--- config.mk ---
export PLATFORM = ihp-sg13g2
export DESIGN_NAME = wb_arbiter
export DESIGN_NICKNAME = d
export VERILOG_FILES = /design/src/rtl/wb_arbiter_pkg.sv /design/src/rtl/wb_fifo.sv /design/src/rtl/wb_arbiter.sv
export VERILOG_INCLUDE_DIRS = /design/src /design/src/rtl
export SDC_FILE = /design/constraint.sdc
export NUM_CORES = 1
export LEC_CHECK = 0
export BUFFER_PORTS_ARGS = -buffer_cell sg13g2_buf_2
export CAP_MARGIN = 10
export CORE_MARGIN = 20
export CORE_UTILIZATION = 50
export CTS_CLUSTER_DIAMETER = 100
export DETAILED_ROUTE_END_ITERATION = 8
export PLACE_DENSITY_LB_ADDON = 0.2
export SLEW_MARGIN = 40
export SYNTH_ARGS = -nofsm -noshare
export SYNTH_HDL_FRONTEND = slang
export SYNTH_SLANG_ARGS = --single-unit
--- constraint.sdc ---
create_clock -name clk -period 2.2 [get_ports clk]
set_clock_uncertainty 0.1 [all_clocks]
set_input_delay 0.44 -clock clk [delete_from_list [all_inputs] [get_ports clk]]
set_output_delay 0.44 -clock clk [all_outputs]
set_load 0.05 [all_outputs]
--- src/rtl/include.vh ---
// rtl/include.vh - shared widths and writeback-arbiter constants
`ifndef INCLUDE_VH
`define INCLUDE_VH

`define LEN_REG_ADDR 5
`define LEN_WORD     32

`define WB_NSRC      3
`define WB_DEPTH     2
`define WB_AGE_MAX   4
`define WB_SRC_MEM   0
`define WB_SRC_FPU   1
`define WB_SRC_ALU   2

`endif

--- src/rtl/wb_arbiter_pkg.sv ---
// rtl/wb_arbiter_pkg.sv - widths and defaults for the writeback arbiter
package wb_arbiter_pkg;
`include "include.vh"

  localparam int LEN_REG_ADDR = `LEN_REG_ADDR;
  localparam int LEN_WORD     = `LEN_WORD;
  localparam int WB_NSRC      = `WB_NSRC;
  localparam int WB_DEPTH     = `WB_DEPTH;
  localparam int WB_AGE_MAX   = `WB_AGE_MAX;
  localparam int WB_SRC_MEM   = `WB_SRC_MEM;
  localparam int WB_SRC_FPU   = `WB_SRC_FPU;
  localparam int WB_SRC_ALU   = `WB_SRC_ALU;

endpackage

--- src/rtl/wb_fifo.sv ---
// rtl/wb_fifo.sv - per-source writeback queue, head at entry 0, with address taps
module wb_fifo #(
  parameter int DEPTH = 2,
  parameter int WIDTH = 37,
  parameter int TAPW  = 5
) (
  input  logic                    clk,
  input  logic                    rstn,
  input  logic                    push,
  input  logic                    pop,
  input  logic [WIDTH-1:0]        din,
  output logic [WIDTH-1:0]        dout,
  output logic                    empty,
  output logic                    full,
  output logic [DEPTH*TAPW-1:0]   tap_addr,
  output logic [DEPTH-1:0]        tap_valid
);
  localparam int CW = $clog2(DEPTH + 1);

  logic [WIDTH-1:0] mem     [DEPTH];
  logic [WIDTH-1:0] mem_nxt [DEPTH];
  logic [CW-1:0]    count;
  logic [CW-1:0]    wr_idx;
  logic             do_push;
  logic             do_pop;

  assign empty   = (count == '0);
  assign full    = (count == CW'(DEPTH));
  assign do_pop  = pop && !empty;
  assign do_push = push && !full;
  // with a same-cycle pop the new entry lands one slot lower, behind the survivors
  assign wr_idx  = do_pop ? count - CW'(1) : count;
  assign dout    = mem[0];

  always_comb begin
    mem_nxt = mem;
    if (do_pop) begin
      for (int k = 0; k < DEPTH - 1; k++) mem_nxt[k] = mem[k+1];
    end
    for (int k = 0; k < DEPTH; k++) begin
      if (do_push && CW'(k) == wr_idx) mem_nxt[k] = din;
    end
  end

  always_comb begin
    tap_addr  = '0;
    tap_valid = '0;
    for (int k = 0; k < DEPTH; k++) begin
      tap_addr[k*TAPW +: TAPW] = mem[k][WIDTH-1 -: TAPW];
      tap_valid[k]             = CW'(k) < count;
    end
  end

  always_ff @(posedge clk) begin
    if (!rstn) count <= '0;
    else       count <= count + CW'(do_push) - CW'(do_pop);
    mem <= mem_nxt;
  end
endmodule

--- src/rtl/wb_arbiter.sv ---
// rtl/wb_arbiter.sv - register-file writeback arbiter: per-source queues, fixed priority with aging
module wb_arbiter
  import wb_arbiter_pkg::*;
#(
  parameter int NSRC    = WB_NSRC,
  parameter int DEPTH   = WB_DEPTH,
  parameter int AGE_MAX = WB_AGE_MAX
) (
  input  logic                         clk,
  input  logic                         rstn,
  input  logic [NSRC-1:0]              src_valid,
  output logic [NSRC-1:0]              src_ready,
  input  logic [NSRC*LEN_REG_ADDR-1:0] src_addr,
  input  logic [NSRC*LEN_WORD-1:0]     src_data,
  output logic [LEN_REG_ADDR-1:0]      ard,
  output logic [LEN_WORD-1:0]          drd,
  input  logic [LEN_REG_ADDR-1:0]      qaddr,
  output logic                         qhit,
  output logic                         busy
);
  localparam int EW  = LEN_REG_ADDR + LEN_WORD;
  localparam int AGW = $clog2(AGE_MAX + 1);

  logic [NSRC-1:0]                 empty;
  logic [NSRC-1:0]                 full;
  logic [NSRC-1:0]                 push;
  logic [NSRC-1:0]                 grant;
  logic [NSRC-1:0]                 aged;
  logic [NSRC-1:0]                 cand;
  logic [EW-1:0]                   head     [NSRC];
  logic [DEPTH*LEN_REG_ADDR-1:0]   taps     [NSRC];
  logic [DEPTH-1:0]                tap_v    [NSRC];
  logic [AGW-1:0]                  wait_cnt [NSRC];
  logic [EW-1:0]                   gnt_entry;
  logic                            found;
  logic                            hit;

  for (genvar i = 0; i < NSRC; i++) begin : g_src
    logic [LEN_REG_ADDR-1:0] addr_i;
    assign addr_i       = src_addr[i*LEN_REG_ADDR +: LEN_REG_ADDR];
    // writes to register 0 are accepted but never enqueued
    assign push[i]      = src_valid[i] && src_ready[i] && (addr_i != '0);
    assign src_ready[i] = !full[i];

    wb_fifo #(.DEPTH(DEPTH), .WIDTH(EW), .TAPW(LEN_REG_ADDR)) u_fifo (
      .clk       (clk),
      .rstn      (rstn),
      .push      (push[i]),
      .pop       (grant[i]),
      .din       ({addr_i, src_data[i*LEN_WORD +: LEN_WORD]}),
      .dout      (head[i]),
      .empty     (empty[i]),
      .full      (full[i]),
      .tap_addr  (taps[i]),
      .tap_valid (tap_v[i])
    );

    always_ff @(posedge clk) begin
      if (!rstn || empty[i] || grant[i]) wait_cnt[i] <= '0;
      else if (wait_cnt[i] != AGW'(AGE_MAX)) wait_cnt[i] <= wait_cnt[i] + AGW'(1);
    end
  end

  always_comb begin
    aged      = '0;
    grant     = '0;
    found     = 1'b0;
    gnt_entry = '0;
    for (int i = 0; i < NSRC; i++) aged[i] = !empty[i] && (wait_cnt[i] == AGW'(AGE_MAX));
    cand = (|aged) ? aged : ~empty;
    for (int i = 0; i < NSRC; i++) begin
      if (cand[i] && !found) begin
        grant[i]  = 1'b1;
        found     = 1'b1;
        gnt_entry = head[i];
      end
    end
  end

  always_comb begin
    hit = 1'b0;
    for (int i = 0; i < NSRC; i++) begin
      for (int k = 0; k < DEPTH; k++) begin
        if (tap_v[i][k] && taps[i][k*LEN_REG_ADDR +: LEN_REG_ADDR] == qaddr) hit = 1'b1;
      end
    end
    qhit = (qaddr != '0) && (hit || ard == qaddr);
  end

  assign busy = !(&empty) || (ard != '0);

  always_ff @(posedge clk) begin
    if (!rstn || !found) begin
      ard <= '0;
      drd <= '0;
    end else begin
      {ard, drd} <= gnt_entry;
    end
  end
endmodule

* Word level (Yosys, flattened, before mapping)
Memories as Yosys holds them, arrays and structs flattened.
Cells that the tools add are included.
** Cells by class
- $add $sub $neg :: 12
- Magnitude comparators :: 6
- Equal/unequal tests :: 19
- Mux-type cells :: 42
- Bitwise logic cells :: 4
- Reduce and logical (&&, ||, !) cells :: 66
** Operator list (number)
- 37-bit 2-to-1 mux :: 9
- 5-bit == test :: 7
- 1-bit logical AND :: 30
- 1-bit 2-to-1 mux :: 26
- 5-bit nonzero test :: 5
- 2-bit logical NOT :: 6
- 1-bit by 2-bit < comparator with 1-bit output, first input constant :: 6
- 3-bit 2-to-1 mux :: 4
- 1-bit logical NOT :: 11
- 3-bit by 1-bit adder with 3-bit output, second input constant :: 3
- 3-bit == test, second input constant :: 3
- 1-bit logical OR :: 9
- 3-bit != test, second input constant :: 3
- 2-bit by 1-bit adder with 2-bit output :: 3
- 1-bit by 2-bit == test with 1-bit output, first input constant :: 3
- 2-bit == test, second input constant :: 3
- 2-bit 2-to-1 mux :: 3
- 2-bit nonzero test :: 3
- 2-bit by 1-bit subtractor with 2-bit output :: 3
- 2-bit by 1-bit subtractor with 2-bit output, second input constant :: 3
- 3-bit NOT :: 1
- 1-bit bitwise OR :: 3
- 3-bit AND reduction :: 1
- 3-bit OR reduction :: 1
** Storage, ports and cells
- Register bits :: 265
- Bits in writable memories :: 9
- Input bits :: 121
- Word-level logic and storage cells :: 161
- Memories kept :: 1
** Memory list
- wait_cnt :: words 3, bits a word 3, rd ports 3, clocked after Yosys merged registers in 0, wr ports 3, line wb_arbiter.sv:33 : logic [AGW-1:0] wait_cnt [NSRC];

* Logic depth before layout (Yosys ltp)
Gate-level depths: netlist of run 1.
- Depth in word-level cells :: 17
- Mapped depth :: 12
- Mapped depth without buffers :: 6

* Hierarchy
From an unflattened synthesis of run 1, not the netlist that was laid out.
** Second synthesis, totals
- Cell total of the unflattened synthesis :: 1141
- Area, all modules :: 25597.9 sq um
** Modules (own cells, without submodules)
- wb_fifo :: times used 3, cells each 265, area each 6613.5 sq um, seq. area each 3723.1 sq um
- wb_arbiter :: times used 1, cells each 346, area each 5757.5 sq um, seq. area each 2253.5 sq um

* Worst setup path after synthesis of run 1
Ideal clock, no wire load.
- Path type :: input -> output
- Start :: in qaddr[4]
- End :: out qhit
- Arrival :: 1.402 ns
- Required time :: 1.660 ns
- Setup slack :: 0.258 ns
- Stages :: 7
- Path buffers :: 1
- Path through :: buf_1 -> xor2_1 -> nor4_1 -> nand3_1 -> o21ai_1 -> nor3_1 -> a21oi_1
** On the way
- Longest elaborated chain between the ends :: 10
- Elaborated cells between the ends (all ways) :: 22
- Those cells by class :: eq/ne: 7; mux: 6; reduce/logical: 9
** Ends and longest elaborated chain
- start, declared :: line wb_arbiter.sv:17 : input logic [LEN_REG_ADDR-1:0] qaddr,
- 5-bit == test :: line wb_arbiter.sv:84 : if (tap_v[i][k] && taps[i][k*LEN_REG_ADDR +: LEN_REG_ADDR] == qaddr) hit = 1'b1;
- 1-bit logical AND :: line wb_arbiter.sv:84
- 1-bit 2-to-1 mux (6 in series) :: line wb_arbiter.sv:84
- 1-bit logical OR :: line wb_arbiter.sv:87 : qhit = (qaddr != '0) && (hit || ard == qaddr);
- 1-bit logical AND * :: line wb_arbiter.sv:87
- end, declared :: line wb_arbiter.sv:18 : output logic qhit,
Every way passes the cells marked *; elsewhere a longest branch is shown, timed or not.

* Worst setup path in the final report of run 1
- Start :: reg g_src[2].u_fifo.count[0]
- End :: out qhit
** On the way
- Longest elaborated chain between the ends :: 6
- Elaborated cells between the ends (all ways) :: 8
- Those cells by class :: order compare: 2; mux: 2; reduce/logical: 4
** Ends and longest elaborated chain
- start, declared :: line wb_fifo.sv:22 : logic [CW-1:0] count;
- start signal, assigned :: line wb_fifo.sv:56 : else count <= count + CW'(do_push) - CW'(do_pop);
- 1-bit by 2-bit < comparator with 1-bit output :: line wb_fifo.sv:50 : tap_valid[k] = CW'(k) < count;
- 1-bit logical AND :: line wb_arbiter.sv:84
- 1-bit 2-to-1 mux :: line wb_arbiter.sv:84
- 1-bit 2-to-1 mux * :: line wb_arbiter.sv:84
- 1-bit logical OR * :: line wb_arbiter.sv:87
- 1-bit logical AND * :: line wb_arbiter.sv:87
Marked as above.

==> results.yml, run 1 <==
cells_and_area:
  n_antenna_cell: 0
  drive_gt1_share_pct: 15.0
  fin_nets: 1848
  multiInputGateArea_sq_um: 9850
  area_delta_synth_final_pct: 21.5
  fillers: 2450
  ff_latch_area_sq_um: 13400
synth:
  syn_avg_cell_area_sq_um: 20.8
  yosysSeqAreaShare_pct: 53.5
  yosys_warnings: 1
  ys_seq_elements: 274
  syn_area_sq_um: 25100
  synthCells: 1209
  ys_types: 33
  synth_ff_type: "dfrbpq_1"
setup_path:
  reg2regPathDepth: 7
  startpoint_type: "register"
  crit_required_ns: 1.66
  crit_path_end: "qhit"
  critPathKind: "reg2out"
  worstPathArrival_ns: 1.50
  worstReg2RegEnd: "g_src[1].u_fifo.dout[26]"
  r2r_slack_ns: 0.20
  reg2reg_from: "wait_cnt[1][0]"
  cp_max_fo: 8
  cp-startpoint: "g_src[2].u_fifo.count[0]"
  critPathCaptureType: "primary output"
clocking:
  cts_hold_buf: 0
  cts_tree: "built"
  clockBufferDepth: 3
  cts.clk_slew.worst_paths_ns: 0.03
  clock-sinks: 274
  cts_made_buffers: 44
  ctsResizeCount: 0
  cts_setup_buffers: 0
  clockRootBuffer: "buf_8"
  clkLatencyLatePin_ns: 0.31
  h-tree-depth: 3
sta:
  tightest_slew_ns: 0.593
  fmax_mhz: 490
  final.min_clock_period_ns: 2.04
  maxSlewViolCount: 0
  report.final.setup_viol: 0
  slew_headroom_pct: 76.4
  period_share_pct: 92.7
  rsz0062_at_grt: "no"
  hold_violations: 0
  drv_fanout: 0
  hold_ws_ns: 0.186
  fin_tns_setup_ns: 0
  worst_slack_ns: 0.161
pwr:
  p_sw_share_pct: 19.0
  seqPwrFrac_pct: 56.7
  p_switching_uw: 2800
  leakagePower_uw: 1.35
  clkPwrFrac_pct: 30.5
  ir_drop_mv: 26.3
  p_int_uw: 11900
  power_uw: 14700
  pwr-share-comb_pct: 12.8
  power_density_nw_per_um2: 483
place:
  routabilityCongestion: 0.529
  place_ws_ns: 0.0984
  hpwl_mm: 38.6
  port_buffers: 162
global_routing:
  grt.total_usage_pct: 9.15
  grt_overflow: 0
  grt_max_degree: 9
  antenna_found_initial: 0
  grt_pass1_wl_mm: 74.6
  grt_pass1_vias: 10500
floorplanning:
  io_pins: 163
  initial_core_util_pct: 51.2
  die_area_sq_um: 69700
  die_w_microns: 264
  num_tap_cells: 0
  die_h_microns: 264
  fp.coreArea_sq_um: 49000
  row_count: 58
drt:
  wl_mm: 48.9
  firstDrtPassIters: 4
  wl_per_cell_microns: 28.3
  drt_iter0_drc: 464
  postRouteAntennaNets: 0
  vias: 9710
  via_per_inst: 5.61
  drcViolationCount: 0
run_status:
  outcome: "finished clean"
hold_path:
  worst_hold_path_type: "reg2reg"
  hold_path_depth: 2
flow_run:
  cap_violations: 0
## worst max-delay path: stages (launching register included)
cell	delay (ns)
dfrbpq_1	0.19
or2_1	0.10
buf_1	0.18
buf_2	0.20
nand3_1	0.09
o21ai_1	0.11
nor3_1	0.06
a21oi_1	0.09
buf_2	0.17
## through the flow
step / instances / util (%) / cell area, sq um
5_1_grt: 1731 / 62.2 / 30500
3_3_place_gp: 1680 / 58.0 / 28400
4_1_cts: 1731 / 62.2 / 30500
3_5_place_dp: 1681 / 58.0 / 28400
2_1_floorplan: 1482 / - / 27100
6_report: 1731 / 62.2 / 30500
## Yosys cell counts, types with 6 or more instances
master | count | area (sq um)
inv_1 | 84 | 457
and2_1 | 6 | 54.4
buf_8 | 22 | 519
buf_4 | 16 | 232
nand3_1 | 20 | 181
nor2_1 | 13 | 94.3
mux2_1 | 299 | 5430
a21oi_1 | 43 | 390
dfrbpq_1 | 274 | 13400
xor2_1 | 25 | 363
nand2_1 | 83 | 602
nor3_1 | 8 | 72.6
a22oi_1 | 75 | 814
nor4_1 | 6 | 65.3
xnor2_1 | 14 | 203
o21ai_1 | 87 | 789
nand4_1 | 38 | 414
buf_2 | 27 | 245
buf_1 | 33 | 240
## sequential cells by signal, indices dropped and copies added (netlist names)
register,cells
drd,32
wait_cnt,9
g_src.u_fifo.count,6
g_src.u_fifo.dout,111
ard,5
g_src.u_fifo.tap_addr,15
g_src.u_fifo.mem,96
## layout make-up
type / instances / area share [%]
Clock buffer: 50 / 6.79
Tie cell: 274 / 6.52
Timing Repair Buffer: 300 / 8.90
Inverter: 84 / 1.50
Sequential cell: 274 / 44.0
Multi-Input combinational cell: 749 / 32.3
## routing by layer
layer   routed length [microns]  vias to the layer above  GRT usage (%)
Metal5                       22                        -              0
Metal4                      664                        3         0.0624
Metal3                    22600                      137           15.4
Metal2                    25700                     4339           21.8
Metal1                        -                     5231              -
## cell usage in the layout (no fill, tap or decap), drive strengths merged, types with 5 or more instances in the layout
cell,instances
xor2,25
and2,6
nand2,85
o21ai,87
xnor2,14
nand3,20
nor3,8
buf,350
dfrbpq,274
inv,84
a21oi,43
nand4,38
nor2,14
mux2,299
a22oi,75
nand2b,5
tiehi,274
nor4,7
## power by group through the flow
stage                     clock, uW  combinational, uW  sequential [uW]
final                          4500               1890             8350
after detailed placement          0               1870             8410
after floorplan                   0               1420             8320
after global routing           4730               2070             8430
after CTS                      4560               1890             8360
after global placement            0               1830             8390
## worst min-delay path by stage
stage,from,end,slack [ns]
finish,g_src[1].u_fifo.dout[12],drd[12],0.19
detailed placement,g_src[1].u_fifo.dout[4],drd[4],0.18
global placement,g_src[1].u_fifo.dout[16],drd[16],0.18
floorplan,wait_cnt[0][0],wait_cnt[0][0],0.17
global route,src_data[49],g_src[1].u_fifo.dout[17],0.19
CTS,g_src[1].u_fifo.dout[12],drd[12],0.19
## kinds of logic (layout without fill, tap and decap cells)
group | count (synthesis) | after routing | synth area share [%]
DFF | 274 | 274 | 53.5
xor gates and xnor gates | 39 | 39 | 2.26
and+or+nand+nor | 202 | 202 | 7.21
other | 1 | 274 | 0.0289
AOI/OAI and AO/OA | 209 | 209 | 8.14
buffers and inverters | 185 | 434 | 7.29
muxes | 299 | 299 | 21.6
Note: power is estimated with default switching activity, not from simulation.
==> run 2: changes to the inputs <==
--- a/config.mk
+++ b/config.mk
@@ -10,6 +10,7 @@
 export CAP_MARGIN = 10
 export CORE_MARGIN = 20
 export CORE_UTILIZATION = 50
+export CTS_BUF_LIST = sg13g2_buf_4 sg13g2_buf_8
 export CTS_CLUSTER_DIAMETER = 100
 export DETAILED_ROUTE_END_ITERATION = 8
 export PLACE_DENSITY_LB_ADDON = 0.2
==> run 2 against run 1 <==
Global-route usage barely moved. Sequential power about the same. First-iteration DRC count fell by 14%. Final cell count unchanged. Critical path depth unchanged. Flip-flop and latch count stayed put. Wire length about the same. Clock power down 35%. Via count decreased by 0.12%. Fmax is 1.0% higher. Non-clock buffer count unchanged. Largest cell class unchanged. Combinational power barely moved.
==> results.yml, run 2 (synthesized netlist as in run 1, its figures left out) <==
setup_path:
  critPathKind: "reg2out"
  cp_max_fo: 8
  critPathCaptureType: "primary output"
  reg2regPathDepth: 7
  worstReg2RegEnd: "g_src[1].u_fifo.dout[26]"
  crit_required_ns: 1.66
  reg2reg_from: "wait_cnt[1][0]"
  startpoint_type: "register"
  r2r_slack_ns: 0.22
  worstPathArrival_ns: 1.48
clocking:
  cts.clk_slew.worst_paths_ns: 0.03
  clkLatencyLatePin_ns: 0.29
  clockBufferDepth: 3
  cts_hold_buf: 0
  h-tree-depth: 3
  cts_made_buffers: 44
  cts_tree: "built"
  clockRootBuffer: "buf_8"
  clock-sinks: 274
global_routing:
  antenna_found_initial: 0
  grt_overflow: 0
  grt_pass1_vias: 10400
  grt_max_degree: 9
  grt_pass1_wl_mm: 74.2
  grt.total_usage_pct: 9.11
cells_and_area:
  fin_cells: 1731
  drive_gt1_share_pct: 15.0
  fin_nets: 1848
  final_cell_mix: "mux2_1, dfrbpq_1, tiehi"
  area_delta_synth_final_pct: 17.9
  layout.core_utilization_pct: 60.4
  multiInputGateArea_sq_um: 9850
  final_common_cell: "mux2_1"
  ff_latch_area_sq_um: 13400
  n_antenna_cell: 0
  fillers: 2535
  largest_reg_flops: 111
sta:
  period_share_pct: 91.8
  hold_violations: 0
  report.final.setup_viol: 0
  final.min_clock_period_ns: 2.02
  rsz0062_at_grt: "no"
  tightest_slew_ns: 0.572
  hold_ws_ns: 0.191
  fin_tns_setup_ns: 0
  fmax_mhz: 495
  slew_headroom_pct: 77.2
  drv_fanout: 0
  maxSlewViolCount: 0
drt:
  highest_layer: "Metal4"
  vias: 9698
  drt_iter0_drc: 398
  drcViolationCount: 0
  via_per_inst: 5.60
  postRouteAntennaNets: 0
  wl_per_cell_microns: 28.2
  wl_metal3_mm: 22.5
  metal2Wirelength_mm: 25.8
  metal4WireLength_microns: 600
  wl_mm: 48.9
  firstDrtPassIters: 4
flow_run:
  cap_violations: 0
pwr:
  ir_drop_mv: 8.97
  power_density_nw_per_um2: 444
  leakagePower_uw: 1.38
place:
  routabilityCongestion: 0.529
  port_buffers: 162
  hpwl_mm: 38.6
  place_inst: 1681
hold_path:
  hold_path_depth: 2
  worst_hold_path_type: "reg2reg"
  min_from: "g_src[1].u_fifo.dout[12]"
  whs_endpoint: "drd[12]"
floorplanning:
  fp.coreArea_sq_um: 49000
  die_h_microns: 264
  num_tap_cells: 0
  row_count: 58
  die_w_microns: 264
  die_area_sq_um: 69700
  initial_core_util_pct: 51.2
  io_pins: 163
run_status:
  outcome: "finished clean"
==> run 2: cell count changes in the layout (fill, tap and decap cells not counted) <==
cell,change
buf_16,-41
buf_8,+40
inv_8,+1
==> run 2: per-layer routing <==
| metal | vias up | global-route usage [%] |
|---|---|---|
| Metal5 | - | 0 |
| Metal1 | 5237 | - |
| Metal3 | 130 | 15.2 |
| Metal4 | 0 | 0 |
| Metal2 | 4331 | 21.8 |
==> run 2: report_power, final <==
part           total, uW  internal [uW]  switching, uW
logic               1890           1000            885
clock network       2930           1650           1280
registers           8340           7930            411
==> run 2: worst max path at each step <==
stage                        startpoint                       end  slack (ns)  cells past startpoint
6_report       g_src[2].u_fifo.count[0]                      qhit        0.18                      8
5_1_grt        g_src[2].u_fifo.count[0]                      qhit        0.05                      8
4_1_cts        g_src[2].u_fifo.count[0]                      qhit        0.08                      8
3_5_place_dp                src_addr[7]   g_src[1].u_fifo.dout[0]         0.1                      8
3_3_place_gp                src_addr[7]  g_src[1].u_fifo.dout[33]        0.16                      8
2_1_floorplan                  qaddr[4]                      qhit        0.26                      7
==> run 2: cell type report <==
type	count	share of cell area, %
multi-input cells	749	33.3
repair buffers	300	9.17
clock inverters	1	0.0613
tie cells	274	6.72
flip-flops and latches	274	45.3
inverters	84	1.54
clock buffers	49	3.90
==> run 2: critical path, cell delays in order, from the launching register on <==
cell and delay, ns:
dfrbpq_1 0.19, or2_1 0.10, buf_1 0.17, buf_2 0.19, nand3_1 0.09, o21ai_1 0.11
nor3_1 0.06, a21oi_1 0.09, buf_2 0.17
==> run 2: metrics by stage <==
stage / total power, uW / setup WS, ns / cell area, sq um
global route: 13600 / 0.0475 / 29600
floorplan: 9740 / 0.258 / 27100
finish: 13200 / 0.181 / 29600
CTS: 13200 / 0.0791 / 29600
detailed placement: 10300 / 0.0984 / 28400
global placement: 10200 / 0.159 / 28400
==> run 2: repair_timing <==
item	CTS	global route
resized for setup	0	1
setup buffers	0	0
endpoints found under the hold margin	0	0
setup endpoints to repair	0	1
==> run 3: changes to the inputs <==
--- a/config.mk
+++ b/config.mk
@@ -14,6 +14,7 @@
 export CTS_CLUSTER_DIAMETER = 100
 export DETAILED_ROUTE_END_ITERATION = 8
 export PLACE_DENSITY_LB_ADDON = 0.2
+export RECOVER_POWER = 50
 export SLEW_MARGIN = 40
 export SYNTH_ARGS = -nofsm -noshare
 export SYNTH_HDL_FRONTEND = slang
==> run 3 against run 2 <==
Via count hardly changed. Utilization is 0.28 points lower. Sequential power hardly changed. Fmax is 1.5% lower. Sequential share of layout area is 0.22 points higher. First-iteration DRC count is 3.5% lower. Power is 0.15% lower. Combinational power hardly changed. Non-clock buffer count stayed put. Critical path type is now reg2reg.
==> results.yml, run 3 (synthesized netlist as in run 1, its figures left out) <==
clocking:
  clkLatencyLatePin_ns: 0.29
  cts_tree: "built"
  cts_hold_buf: 0
  cts_made_buffers: 44
  clockRootBuffer: "buf_8"
  cts.clk_slew.worst_paths_ns: 0.03
  h-tree-depth: 3
  cts_setup_buffers: 0
  clockBufferDepth: 3
  clock-sinks: 274
  ctsResizeCount: 0
drt:
  metal4WireLength_microns: 678
  via_per_inst: 5.60
  vias: 9689
  firstDrtPassIters: 4
  drcViolationCount: 0
  wl_per_cell_microns: 28.2
  wl_mm: 48.8
  drt_iter0_drc: 384
  wl_metal3_mm: 22.5
  metal2Wirelength_mm: 25.6
  postRouteAntennaNets: 0
cells_and_area:
  ff_latch_area_sq_um: 13400
  fin_nets: 1848
  final_cell_mix: "mux2_1, dfrbpq_1, tiehi"
  largest_reg_flops: 111
  multiInputGateArea_sq_um: 9830
  final_common_cell: "mux2_1"
  drive_gt1_share_pct: 12.0
  area_delta_synth_final_pct: 17.4
  n_antenna_cell: 0
  fillers: 2560
sta:
  slew_headroom_pct: 77.9
  drv_fanout: 0
  fmax_mhz: 488
  final.min_clock_period_ns: 2.05
  hold_ws_ns: 0.191
  fin_tns_setup_ns: 0
  maxSlewViolCount: 0
  hold_violations: 0
  period_share_pct: 93.1
  tightest_slew_ns: 0.553
  report.final.setup_viol: 0
  rsz0062_at_grt: "no"
floorplanning:
  row_count: 58
  die_area_sq_um: 69700
  num_tap_cells: 0
  die_w_microns: 264
  initial_core_util_pct: 51.2
  die_h_microns: 264
  fp.coreArea_sq_um: 49000
  io_pins: 163
global_routing:
  grt_pass1_vias: 10400
  grt_use_metal2_pct: 21.8
  grt.busiest_layer: "Metal2"
  antenna_found_initial: 0
  grt_max_degree: 9
  grt.total_usage_pct: 9.11
  gr-usage-metal3_pct: 15.2
  grt_use_metal4_pct: 0
  grt_overflow: 0
  grt_pass1_wl_mm: 74.2
pwr:
  p_sw_share_pct: 19.6
  power_density_nw_per_um2: 446
  pwr-share-comb_pct: 14.2
  clkPwrFrac_pct: 22.3
  ir_drop_mv: 8.51
  p_int_uw: 10600
  seqPwrFrac_pct: 63.5
  power_uw: 13100
  p_switching_uw: 2570
  leakagePower_uw: 1.38
setup_path:
  crit_path_end: "g_src[0].u_fifo.dout[31]"
  cp_cell_sequence: "or2_1 -> buf_1 -> nand3_1 -> a21o_1 -> and2_1 -> buf_1 -> buf_1 -> mux2_1 -> mux2_1"
  critPathKind: "reg2reg"
  startpoint_type: "register"
  reg2regPathDepth: 9
  cp-startpoint: "g_src[1].u_fifo.count[1]"
  r2r_slack_ns: 0.15
  worstPathArrival_ns: 2.11
  critPathCaptureType: "register"
  cp_slowest_cell: "buf_1"
  reg2reg_from: "g_src[1].u_fifo.count[1]"
  worstReg2RegEnd: "g_src[0].u_fifo.dout[31]"
  crit_required_ns: 2.26
  crit_path_frequent_cell: "buf_1"
  cp_max_fo: 8
  cp_slowest_stage_delay_ns: 0.25
flow_run:
  cap_violations: 0
hold_path:
  hold_path_depth: 2
  min_from: "g_src[1].u_fifo.dout[12]"
  worst_hold_path_type: "reg2reg"
place:
  routabilityCongestion: 0.529
  port_buffers: 162
  hpwl_mm: 38.6
run_status:
  outcome: "finished clean"
==> run 3: cell count changes in the layout (fill, tap and decap cells not counted) <==
cell / delta
buf_1: +50
buf_2: -45
buf_4: -4
buf_8: -1
nand2_1: +1
nand2_2: -1
nand2b_1: +1
nand2b_2: -1
nor2_1: +1
nor2_2: -1
==> run 3: power groups by stage <==
stage	combinational [uW]	clock (uW)	sequential [uW]
after CTS	1890	2970	8350
final	1870	2930	8340
after floorplan	1420	0	8320
after global placement	1830	0	8390
after detailed placement	1870	0	8410
after global routing	2050	3160	8410
==> run 3: cell type report <==
| type | count | area share [%] |
|---|---|---|
| Inverter | 84 | 1.55 |
| Clock inverter | 1 | 0.0616 |
| Timing Repair Buffer | 300 | 8.78 |
| Sequential cell | 274 | 45.6 |
| Clock buffer | 49 | 3.92 |
| Tie cell | 274 | 6.75 |
| Multi-Input combinational cell | 749 | 33.4 |
==> run 3: worst min-delay path by stage <==
| stage | to |
|---|---|
| after floorplan | wait_cnt[0][0] |
| after global placement | drd[16] |
| after detailed placement | drd[4] |
| after CTS | drd[12] |
| after global routing | drd[12] |
| final | drd[12] |
==> run 3: metal layers <==
| layer | up-vias | share of wire [%] |
|---|---|---|
| Metal3 | 138 | 46 |
| Metal4 | 0 | 1.4 |
| Metal2 | 4317 | 52 |
| Metal5 | - | 0 |
| Metal1 | 5234 | - |
==> run 3: worst max-delay path: cells and delay by family (launching register included) <==
kind / cells / cell delay, ns
compound gates: 1 / 0.20
buf+inv: 3 / 0.62
flops: 1 / 0.24
mux: 2 / 0.33
simple gates: 3 / 0.45
==> run 3: per-stage QoR <==
step / instance area, sq um / setup slack [ns] / std cells / util (%)
floorplan: 27100 / 0.258 / 1482 / -
global placement: 28400 / 0.159 / 1680 / 58.0
detailed placement: 28400 / 0.0984 / 1681 / 58.0
CTS: 29600 / 0.0791 / 1731 / 60.4
global route: 29500 / 0.0368 / 1731 / 60.1
finish: 29500 / 0.151 / 1731 / 60.1
